$ cat src/rtl/spi_tx_arbiter.sv
// spi_tx_arbiter
//   Shares one SPI transmitter between N_REQ requesters. A round-robin pick
//   is made from IDLE; the winner's 12-bit payload is latched onto spi_din and
//   spi_newd is raised until the transmitter drops cs. The frame completes on
//   the following cs rise. A watchdog aborts a frame that stalls for TIMEOUT
//   cycles waiting for either cs edge.
//
// Ports
//   clk, rst  : clock, synchronous active-high reset
//   req       : per-requester level request
//   req_data  : per-requester payload, slice k = [12k+11:12k]
//   gnt       : one-cycle pulse, payload of requester k captured
//   done      : one-cycle pulse, requester k's frame completed
//   err       : one-cycle pulse, requester k's frame aborted by timeout
//   spi_newd  : new-frame request to the SPI transmitter
//   spi_din   : payload to the SPI transmitter
//   spi_cs    : transmitter chip select (active-low, asynchronous here)
//   busy      : high whenever the arbiter is not idle
module spi_tx_arbiter #(
    parameter int N_REQ   = 4,
    parameter int TIMEOUT = 4096
) (
    input  logic               clk,
    input  logic               rst,
    input  logic [N_REQ-1:0]    req,
    input  logic [N_REQ*12-1:0] req_data,
    output logic [N_REQ-1:0]    gnt,
    output logic [N_REQ-1:0]    done,
    output logic [N_REQ-1:0]    err,
    output logic               spi_newd,
    output logic [11:0]        spi_din,
    input  logic               spi_cs,
    output logic               busy
);

    localparam int IW = (N_REQ > 1) ? $clog2(N_REQ) : 1;
    localparam int CW = $clog2(TIMEOUT) + 1;

    typedef enum logic [1:0] {IDLE, ISSUE, WAIT_END, DONE} state_t;

    state_t          state, state_n;
    logic [IW-1:0]   last, last_n;
    logic [IW-1:0]   cur, cur_n;
    logic [CW-1:0]   cnt, cnt_n;
    logic [N_REQ-1:0] gnt_n, done_n, err_n;
    logic            newd_n;
    logic [11:0]     din_n;

    logic            cs_s1, cs_s2, cs_q;
    logic            cs_fall, cs_rise, tmo;
    logic            pick_valid;
    logic [IW-1:0]   pick;

    // cs_s1/cs_s2 form the synchronizer; cs_q holds the previous synchronized
    // value for edge detection. All reset to the idle (high) level.
    always_ff @(posedge clk) begin
        if (rst) begin
            cs_s1 <= 1'b1;
            cs_s2 <= 1'b1;
            cs_q  <= 1'b1;
        end else begin
            cs_s1 <= spi_cs;
            cs_s2 <= cs_s1;
            cs_q  <= cs_s2;
        end
    end

    assign cs_fall = cs_q & ~cs_s2;
    assign cs_rise = ~cs_q & cs_s2;
    assign tmo     = (cnt == CW'(TIMEOUT - 1));
    assign busy    = (state != IDLE);

    // Round-robin search starting one past the last served requester.
    always_comb begin
        pick       = '0;
        pick_valid = 1'b0;
        for (int unsigned i = 1; i <= N_REQ; i++) begin
            if (!pick_valid && req[IW'((32'(last) + i) % N_REQ)]) begin
                pick       = IW'((32'(last) + i) % N_REQ);
                pick_valid = 1'b1;
            end
        end
    end

    always_comb begin
        state_n = state;
        last_n  = last;
        cur_n   = cur;
        cnt_n   = cnt;
        gnt_n   = '0;
        done_n  = '0;
        err_n   = '0;
        newd_n  = spi_newd;
        din_n   = spi_din;
        case (state)
            IDLE: begin
                newd_n = 1'b0;
                if (pick_valid) begin
                    cur_n   = pick;
                    din_n   = req_data[32'(pick)*12 +: 12];
                    gnt_n   = N_REQ'(1) << pick;
                    newd_n  = 1'b1;
                    cnt_n   = '0;
                    state_n = ISSUE;
                end
            end
            ISSUE: begin
                // Edge is tested before the terminal count so it wins a tie.
                if (cs_fall) begin
                    newd_n  = 1'b0;
                    cnt_n   = '0;
                    state_n = WAIT_END;
                end else if (tmo) begin
                    err_n   = N_REQ'(1) << cur;
                    newd_n  = 1'b0;
                    last_n  = cur;
                    cnt_n   = '0;
                    state_n = IDLE;
                end else begin
                    cnt_n = cnt + 1'b1;
                end
            end
            WAIT_END: begin
                if (cs_rise) begin
                    done_n  = N_REQ'(1) << cur;
                    state_n = DONE;
                end else if (tmo) begin
                    err_n   = N_REQ'(1) << cur;
                    last_n  = cur;
                    cnt_n   = '0;
                    state_n = IDLE;
                end else begin
                    cnt_n = cnt + 1'b1;
                end
            end
            DONE: begin
                last_n  = cur;
                state_n = IDLE;
            end
            default: state_n = IDLE;
        endcase
    end

    // Pulses are registered on the transition, so gnt is seen in the first
    // ISSUE cycle, done during DONE and err in the first IDLE cycle.
    always_ff @(posedge clk) begin
        if (rst) begin
            state    <= IDLE;
            last     <= IW'(N_REQ - 1);
            cur      <= '0;
            cnt      <= '0;
            gnt      <= '0;
            done     <= '0;
            err      <= '0;
            spi_newd <= 1'b0;
            spi_din  <= '0;
        end else begin
            state    <= state_n;
            last     <= last_n;
            cur      <= cur_n;
            cnt      <= cnt_n;
            gnt      <= gnt_n;
            done     <= done_n;
            err      <= err_n;
            spi_newd <= newd_n;
            spi_din  <= din_n;
        end
    end

endmodule

$ cat config.mk
export PLATFORM = asap7
export DESIGN_NAME = spi_tx_arbiter
export DESIGN_NICKNAME = d
export VERILOG_FILES = /design/src/rtl/spi_tx_arbiter.sv
export SDC_FILE = /design/constraint.sdc
export NUM_CORES = 1
export LEC_CHECK = 0
export BUFFER_PORTS_ARGS = -buffer_cell BUFx2_ASAP7_75t_R
export CAP_MARGIN = 10
export CORE_AREA = 1 1 9.7 9.9
export CORNER = TC
export CTS_BUF_LIST = BUFx16f_ASAP7_75t_R
export CTS_CLUSTER_SIZE = 25
export DETAILED_ROUTE_END_ITERATION = 8
export DIE_AREA = 0 0 10.7 10.9
export GPL_TIMING_DRIVEN = 0
export PLACE_DENSITY = 0.95
export SLEW_MARGIN = 20
export SYNTH_ARGS = -nofsm -noshare
export SYNTH_HDL_FRONTEND = slang
export SYNTH_SLANG_ARGS = --single-unit
$ cat constraint.sdc
# times in ps, capacitances in fF
create_clock -name clk -period 510 [get_ports clk]
set_clock_uncertainty 5 [all_clocks]
set_input_delay 25.5 -clock clk [delete_from_list [all_inputs] [get_ports clk]]
set_output_delay 25.5 -clock clk [all_outputs]
set_load 0.5 [all_outputs]
Yosys cells after proc, flatten, opt, wreduce, memory -nomap -nowiden. Index checks and enable logic that the tools add are counted. W data, S select, Z words.

Bits of input ports: 55. Logic and storage cells: 96. RAM bits: 0. Register bits after elaboration: 47. Memories kept: 0. Bits in read-only memories: 0. Bits in latches: 0.

Add/sub/neg operators: 5. Shift-type cells: 3. Divide/modulo/power cells: 0. Order comparisons: 4. Reductions and logical operators: 17. Multiply operators: 1. Equal/unequal tests: 8. Mux-type cells: 38. Bitwise gates (word level): 8.

Operator list (number): $mux W13 (4); $shiftx A48 B7 Y12 (1); $pmux W13 S3 (1); $mux W2 (11); $add A13 B1 Y13 const B (1); $eq A13 B12 Y1 const B (1); $lt A2 B3 Y1 const B (4); $mux W4 (3); $mux W1 (11); $bmux W1 S2 (4); $pmux W2 S4 (1); $pmux W4 S2 (1); $shl A1 B2 Y4 const A (2); $ne A2 B2 Y1 const B (3); $not A1 Y1 (6); $pmux W2 S3 (1); $reduce_and A3 Y1 (2); $reduce_bool A3 Y1 (2); $reduce_or A3 Y1 (2); $add A2 B1 Y2 const B (2); $add A2 B2 Y2 const B (2); $eq A2 B2 Y1 const B (2); $mul A2 B2 Y4 const B (1); $reduce_and A2 Y1 (2); other kinds (8) (14).

Logic depth before layout (Yosys ltp). Gate-level depths: netlist (run 1).

Depth after elaboration: 15. Mapped depth: 8.

Worst setup path before layout (run 1). No wires, ideal clock.

Kind: register to register. Start point: register cnt[9]. End point: register cnt[1]. Data required time: 498.2 ps. Path slack: 207.3 ps. Cell stages (with the launch flop): 7. Data arrival time: 290.9 ps. Setup time: 6.8 ps. Cell sequence: DFFHQNx1 OR5x1 OR4x2 OA211x2 AO21x2 BUFx6f OA211x2.

Word-level cells in the longest chain between the ends: 4.

Ends and longest elaborated chain: start: declaration (line 44) `logic [CW-1:0] cnt, cnt_n;`; start signal: assignment (line 161) `cnt <= cnt_n;`; $eq A13 B12 Y1 (*) (line 70) `assign tmo = (cnt == CW'(TIMEOUT - 1));`; $mux W13 (*) (line 113, 127); $mux W13, on equally long branches (line 124, 109); $pmux W13 S3 (*) (line 95) `case (state)`.

Mark *: on every way between the ends. The rest lies on a longest branch, timed or not. The select of a mux whose other input is x is not followed. A chain may end at the register's enable or synchronous reset.

Worst setup path in the final report (run 1).
Start point: register cnt[9]. End point: register cnt[2].

The elaborated chain is that of the path after synthesis.

==> results_dict.tcl, run 1 <==
set metrics [dict create \
    ys_ff_latch 47 \
    cts_buffer_depth 2 \
    yosysSeqAreaShare 0.319 \
    fillers 354 \
    h-tree-depth 2 \
    m3_wirelength_um 450 \
    die-area_sq_um 117 \
    insertedDiodeCount 0 \
    m4WireLength_um 119 \
    outcome "complete, no violations" \
    crit_top_cell "OA211x2" \
    cpPeakStageDelay_ps 66 \
    dpl_cell_area_sq_um 50.5 \
    nNetsFinal 494 \
    relSlewSlack 0.782 \
    ctsResizeCount 0 \
    grt_pass1_vias 3321 \
    cts_tree "built" \
    yosysUniqueCellTypes 33 \
    clk_pin_slew_ps 12 \
    core_sq_um 74.6 \
    cp_cell_sequence "OR5x1 > OR4x2 > OA211x2 > AO21x2 > BUFx6f > OA211x2" \
    drv_cap 0 \
    rows 32 \
    dp_hpwl_um 707 \
    gp_congestion 0.590 \
    track_usage 0.0972 \
    clock-sinks 47 \
    io_buffers 77 \
    p_leak_uw 0.0467 \
    worstMarginPinSlew_ps 69.7 \
    critPathRequiredTime_ps 540 \
    vias 3565 \
    syn_to_final_growth_pct 21.7 \
    syn_area_sq_um 43.0 \
    gr-total-overflow 0 \
    critPathKind "flop to flop" \
    p_total_uw 289 \
    die_height_um 10.9 \
    hold_depth 2 \
    final_common_cell "BUFx2" \
    max_freq_ghz 3.10 \
    finalSetupViolations 0 \
    hp-class "input pin to flop" \
    startpoint_type "flop" \
    holdBufCountCts 0 \
    first_iter_violations 78 \
    ios 81 \
    die_w_um 10.7 \
    cts_setup_buffers 0 \
    numCtsBuffers 5 \
    r2r_cells 6 \
    fin_setup_tns_ps 0 \
    p_per_area_nw_per_um2 5530 \
    avgViaCountPerCell 7.07 \
    first_pass_iters 4 \
    critPathArrivalTime_ps 352 \
    yosys_warnings 1 \
    ir_drop_uv 2170 \
    initial_utilization 0.576 \
    maxSlewViolCount 0 \
    hold_viol_final 0 \
    endpoint_kind "flop" \
    fin_crit_ps 323 \
    wl_per_cell_um 1.83 \
    synth.net_count 410 \
    cp_max_fo 10 \
    grt_max_degree 16 \
    ant_nets 0 \
    drc 0 \
    netlist_instances 355 \
    period_share 0.633 \
    synth_top_area_frac 0.319 \
    clk_latency_ps 41 \
    drt-m2-wl_um 299 \
    yosys.area.top_type "DFFHQNx1" \
    ys_async_sr_fraction 0 \
    ys_top_cells_by_area "DFFHQNx1, AO221x1, AND2x2, OA211x2, INVx1" \
    grt_pass1_wl_um 1480 \
    slowest_stage "DFFHQNx1" \
    syn_avg_cell_area_sq_um 0.121 \
    routed_wl_um 922 \
    synth_top_flop_cell "DFFHQNx1" \
    clock-root-buffer "BUFx16f" \
    post-route-cell-area_sq_um 52.3 \
    top_layer_used "M5" \
    drive_above_1_share 0.464 \
    mostFrequentLayoutCells "BUFx2, INVx1, DFFHQNx1" \
    rsz0062_at_grt "no" \
]
[through the flow]
stage | hold slack [ps] | worst slack (ps) | util | cells
final | 2.19 | 187 | 0.701 | 504
after global routing | 2.74 | 183 | 0.701 | 504
after CTS | 2.21 | 191 | 0.701 | 504
after detailed placement | 42.2 | 195 | 0.676 | 496
after global placement | 41.1 | 195 | 0.676 | 496
after floorplan | 30.6 | 207 | - | 355
[critical path: cells and delay by family, from the launching register on]
kind / cells / cell delay, ps
flip-flops: 1 / 66
AO/OA/AOI/OAI: 3 / 108
buffers and inverters: 1 / 22
AND/OR/NAND/NOR: 2 / 114
[cells in the mapped netlist (2+ instances only)]
library cell / n
AND3x1: 26
OR4x2: 2
NOR2x1: 7
OA211x2: 23
DFFHQNx1: 47
OR3x1: 9
OAI22x1: 12
AO221x1: 24
AND4x1: 2
XNOR2x2: 2
OA21x2: 14
BUFx3: 3
NOR3x1: 5
AO21x1: 14
AND2x2: 37
AOI221x1: 3
NAND2x1: 18
INVx1: 53
AO22x1: 2
AOI211x1: 2
OR2x2: 8
OAI21x1: 6
BUFx2: 24
OR5x1: 2
NAND3x1: 2
[state kept, by name, indices dropped and copies added, names as in the netlist, 2 cells and up]
signal and flops:
cnt 13, spi_din 12, done 4, err 4, gnt 4, cur 2
last 2, state 2
[layout make-up]
type                       instances  area, sq um  share of cell area
multi-input combinational        227         24.8               0.475
buffer                            28         2.16              0.0412
timing repair buffer              77         5.61               0.107
clock buffer                       5         1.60              0.0306
inverter                          53         2.32              0.0443
tap                               64         1.87              0.0357
clock inverter                     3        0.233             0.00446
sequential                        47         13.7               0.262
[power breakdown]
part / switching [uW] / total [uW] / leakage [uW] / internal, uW
Clock: 44.0 / 114 / 0.00281 / 70.3
Combinational: 27.9 / 56.3 / 0.0335 / 28.4
Sequential: 1.89 / 119 / 0.0104 / 117
[cell families after synthesis]
family | after synthesis | share of synthesized area
buf+inv | 81 | 0.104
compound gates | 105 | 0.308
xor+xnor | 3 | 0.0112
simple gates | 119 | 0.258
flops | 47 | 0.319
[metal layers]
layer / GRT usage / vias up
M1: - / 1411
M2: 0.211 / 1825
M3: 0.195 / 270
M4: 0.0269 / 59
M5: 0.0396 / 0
M6: 0 / 0
M7: 0 / -
[path summary, 6_finish.rpt]
kind / from / to / slack [ps]
hold reg to reg: cs_s1$_SDFF_PP1_ / cs_s2$_SDFF_PP1_ / 42
hold / removal: spi_cs / cs_s1$_SDFF_PP1_ / 2
setup / recovery: cnt[9]$_SDFFE_PP0P_ / cnt[2]$_SDFFE_PP0P_ / 187
setup reg to reg: cnt[9]$_SDFFE_PP0P_ / cnt[2]$_SDFFE_PP0P_ / 187
Note: power is estimated with default switching activity, not from simulation.
==> inputs of run 2 (changes only) <==
CORE_AREA = 1 1 10 10.2   (was 1 1 9.7 9.9)
DIE_AREA = 0 0 11 11.2   (was 0 0 10.7 10.9)
PLACE_DENSITY = 0.91   (was 0.95)
clock period = 320 ps   (was 510 ps; I/O delays follow)
==> run 2 against run 1 <==
Final cell count rose by 2.2%. Non-clock buffer count increased by 9. Clock power up 73%. Fmax up 2.4%. Register-to-register slack worse by 180 ps. Hold slack improved by 3.9 ps.
==> results_dict.tcl, run 2 (synthesis results as in run 1) <==
set metrics [dict create \
    r2r_cells 6 \
    first_iter_violations 120 \
    ant_nets 0 \
    p_per_area_nw_per_um2 8920 \
    die-area_sq_um 123 \
    maxSlewViolCount 0 \
    grt_pass1_vias 3339 \
    swShare 0.238 \
    outcome "complete, no violations" \
    dp_hpwl_um 704 \
    ir_drop_uv 4770 \
    rows 33 \
    drv_cap 0 \
    clk_latency_ps 41 \
    clk_pin_slew_ps 12 \
    grt_max_degree 15 \
    critPathRequiredTime_ps 349 \
    p_seq_frac 0.398 \
    fin_hold_ws_ps 6.09 \
    cp_cell_sequence "OR5x1 > OR4x2 > OA211x2 > AO21x2 > BUFx6f > OA211x2" \
    track_usage 0.0878 \
    routed_wl_um 899 \
    die_w_um 11 \
    top_regs "cnt (13), spi_din (12)" \
    hold_viol_final 0 \
    p_comb_frac 0.189 \
    critPathKind "flop to flop" \
    vias 3563 \
    mostFrequentLayoutCells "BUFx2, INVx1, DFFHQNx1" \
    drc 0 \
    avgViaCountPerCell 6.92 \
    syn_to_final_growth_pct 24.0 \
    fillers 421 \
    final_common_cell "BUFx2" \
    crit_top_cell "OA211x2" \
    ctsResizeCount 0 \
    worstMarginPinSlew_ps 67.1 \
    finalSetupViolations 0 \
    path_delay_family "simple AND/OR/NAND/NOR gates" \
    cpPeakStageDelay_ps 61 \
    hold_depth 2 \
    slowest_stage "DFFHQNx1" \
    cts_buffer_depth 2 \
    power.internal_uw 362 \
    numCtsBuffers 5 \
    p_clk_frac 0.414 \
    gr-total-overflow 0 \
    post-route-cell-area_sq_um 53.3 \
    cp.depth 6 \
    p_sw_uw 113 \
    cts_tree "built" \
    die_height_um 11.2 \
    startpoint_type "flop" \
    critPathArrivalTime_ps 345 \
    ios 81 \
    grt_pass1_wl_um 1430 \
    p_leak_uw 0.0488 \
    fin_crit_ps 315 \
    cp_max_fo 10 \
    h-tree-depth 2 \
    largest_reg_flops 13 \
    max_freq_ghz 3.17 \
    io_buffers 77 \
    fin_setup_tns_ps 0 \
    regMostFlops "cnt" \
    endpoint_kind "flop" \
    clock-root-buffer "BUFx16f" \
    gp_congestion 0.600 \
    initial_utilization 0.539 \
    hp-class "input pin to flop" \
    period_share 0.985 \
    relSlewSlack 0.790 \
    insertedDiodeCount 0 \
    dpl_cell_area_sq_um 50.5 \
    first_pass_iters 4 \
    nNetsFinal 503 \
    core_sq_um 79.9 \
    crit_buf_inv 1 \
    drive_above_1_share 0.472 \
    wl_per_cell_um 1.75 \
    clock-sinks 47 \
]
==> run 2: metal layers <==
layer	up-vias	routed length [um]	track usage
M1	1429	-	-
M2	1868	331	0.190
M3	211	412	0.171
M4	55	90	0.0227
M5	0	64	0.0464
M6	0	0	0
M7	-	0	0
==> run 2: timing repair <==
action / CTS / global route
setup buffers: 0 / 8
hold endpoints to repair: 1 / 0
endpoints found under the setup margin: 0 / 2
hold buffers: 1 / 0
==> run 2: worst register-to-register path, stage by stage, from the launching register on <==
cell      delay (ps)
DFFHQNx1          61
OR5x1             55
OR4x2             57
OA211x2           43
AO21x2            30
BUFx6f            23
OA211x2           37
==> run 2: path summary, 6_finish.rpt <==
kind                    endpoint           startpoint  slack (ps)
min             cs_s1$_SDFF_PP1_                  rst           6
min reg2reg     cs_s2$_SDFF_PP1_     cs_s1$_SDFF_PP1_          41
max          cnt[2]$_SDFFE_PP0P_  cnt[7]$_SDFFE_PP0P_           5
max reg2reg  cnt[2]$_SDFFE_PP0P_  cnt[7]$_SDFFE_PP0P_           5
==> run 2: through the flow <==
step | setup WS, ps | instances | power [uW] | utilization
2_1_floorplan | 17.3 | 355 | 256 | -
3_3_place_gp | 4.98 | 498 | 281 | 0.633
3_5_place_dp | 4.01 | 498 | 282 | 0.633
4_1_cts | 0.206 | 507 | 477 | 0.659
5_1_grt | -0.885 | 515 | 486 | 0.668
6_report | 4.75 | 515 | 476 | 0.668
==> run 2: power groups by stage <==
stage / registers, uW / clock network [uW] / logic [uW]
finish: 189 / 197 / 89.7
floorplan: 193 / 0 / 63.3
detailed placement: 193 / 0 / 88.9
global placement: 193 / 0 / 87.4
global route: 189 / 203 / 93.8
CTS: 189 / 198 / 89.6
==> run 2: cell type report <==
class	instances	area, sq um	share of cell area
Tap cell	66	1.92	0.0361
Clock buffer	6	1.92	0.0361
Clock inverter	2	0.102	0.00191
Sequential cell	47	13.7	0.257
Multi-Input combinational cell	227	24.8	0.465
Buffer	28	2.16	0.0404
Timing Repair Buffer	86	6.39	0.120
Inverter	53	2.32	0.0435
==> inputs of run 3 (changes only) <==
REMOVE_ABC_BUFFERS = 1   (was unset)
SETUP_SLACK_MARGIN = 50.0   (was unset)
clock period = 360 ps   (was 320 ps; I/O delays follow)
==> run 3 against run 2 <==
Final cell count fell by 3.3%. Routed wire length rose by 0.78%. Utilization fell by 1.4 points. Non-clock buffer count fell by 17. Critical path type unchanged. Critical endpoint is now cnt[10]$_SDFFE_PP0P_. Highest routed layer unchanged.
==> results_dict.tcl, run 3 (synthesis results as in run 1) <==
set metrics [dict create \
    dpl_cell_area_sq_um 48.6 \
    largest_reg_flops 13 \
    initial_utilization 0.539 \
    hp-class "input pin to flop" \
    core_sq_um 79.9 \
    insertedDiodeCount 0 \
    drive_above_1_share 0.463 \
    cts_tree "built" \
    hold_viol_final 0 \
    first_pass_iters 4 \
    clock-root-buffer "BUFx16f" \
    syn_to_final_growth_pct 21.4 \
    finalSetupViolations 0 \
    worstMarginPinSlew_ps 131 \
    reg2reg_slack_ps 60 \
    grt_pass1_vias 3274 \
    drc 0 \
    nNetsFinal 487 \
    multi_input_area_sq_um 25.0 \
    ios 81 \
    gp_congestion 0.543 \
    vias 3543 \
    wl_per_cell_um 1.82 \
    die_height_um 11.2 \
    cp_max_fo 11 \
    cts_buffer_depth 2 \
    fillers 393 \
    maxSlewViolCount 0 \
    fin_setup_tns_ps 0 \
    final-seq-area_sq_um 13.7 \
    p_leak_uw 0.0474 \
    clk_pin_slew_ps 13 \
    track_usage 0.0887 \
    post-route-cell-area_sq_um 52.2 \
    period_share 0.833 \
    h-tree-depth 2 \
    clock-sinks 47 \
    grt_max_degree 26 \
    fin_crit_ps 300 \
    rows 33 \
    final_common_cell "BUFx2" \
    grt_pass1_wl_um 1440 \
    regMostFlops "cnt" \
    die_w_um 11 \
    top_regs "cnt (13), spi_din (12)" \
    drv_cap 0 \
    mostFrequentLayoutCells "BUFx2, INVx1, DFFHQNx1" \
    io_buffers 80 \
    avgViaCountPerCell 7.11 \
    critPathArrivalTime_ps 323 \
    relSlewSlack 0.591 \
    dp_hpwl_um 667 \
    ant_nets 0 \
    ir_drop_uv 3290 \
    p_per_area_nw_per_um2 7740 \
    die-area_sq_um 123 \
    clk_latency_ps 42 \
    max_freq_ghz 3.33 \
    endpoint_kind "flop" \
    routed_wl_um 906 \
    first_iter_violations 135 \
    fin_cells 498 \
    rsz0062_at_grt "no" \
    numCtsBuffers 5 \
    critPathKind "flop to flop" \
    startpoint_type "flop" \
    gr-total-overflow 0 \
    dp.cells 473 \
    critPathRequiredTime_ps 383 \
    outcome "complete, no violations" \
]
==> run 3: final cells by class <==
cell class | instances | share of cell area
clock buffers | 5 | 0.0307
clock inverters | 2 | 0.00307
inverters | 53 | 0.0449
multi-input cells | 228 | 0.480
flip-flops and latches | 47 | 0.263
well taps | 66 | 0.0369
repair buffers | 97 | 0.142
==> run 3: worst max-delay path, stage by stage (launching register included) <==
cell and delay [ps]:
DFFHQNx1 83, AND4x2 62, AO21x1 48, AO21x2 41, BUFx3 22, AND3x1 23
==> run 3: final timing paths <==
check / start / depth (start not counted) / to
setup / recovery: state[1]$_SDFFE_PP0P_ / 5 / cnt[10]$_SDFFE_PP0P_
hold / removal: rst / 2 / cs_s1$_SDFF_PP1_
setup reg to reg: state[1]$_SDFFE_PP0P_ / 5 / cnt[10]$_SDFFE_PP0P_
hold reg to reg: cs_s1$_SDFF_PP1_ / 1 / cs_s2$_SDFF_PP1_
==> run 3: metal layers <==
metal / routed length, um / track usage / vias up / part of all wire
M1: - / - / 1398 / -
M2: 327 / 0.186 / 1865 / 0.36
M3: 432 / 0.183 / 229 / 0.48
M4: 96 / 0.0263 / 51 / 0.11
M5: 49 / 0.0361 / 0 / 0.054
M6: 0 / 0 / 0 / 0
M7: 0 / 0 / - / 0
==> run 3: timing repair <==
item | 4_1_cts | 5_1_grt
pin swaps | 0 | 2
resized for setup | 5 | 1
setup endpoints to repair | 21 | 20
endpoints found under the hold margin | 1 | 0
hold buffers | 1 | 0
setup buffers | 8 | 8
gates cloned | 1 | 0
==> run 3: per-stage QoR <==
step	hold slack [ps]	worst slack (ps)	total power [uW]	util
6_report	7.56	60.0	404	0.654
5_1_grt	7.16	53.2	413	0.654
4_1_cts	8.67	54.5	405	0.645
3_5_place_dp	40.0	-101	246	0.609
3_3_place_gp	39.5	-92.5	245	0.609
2_1_floorplan	23.1	-27.3	222	-
==> run 3: report_power, final <==
group          switching [uW]  internal [uW]  total [uW]  leakage (uW)
Clock                    59.8           98.4         158       0.00274
Sequential               4.37            166         170        0.0104
Combinational            36.9           39.0        75.9        0.0342
Total                     101            303         404        0.0474
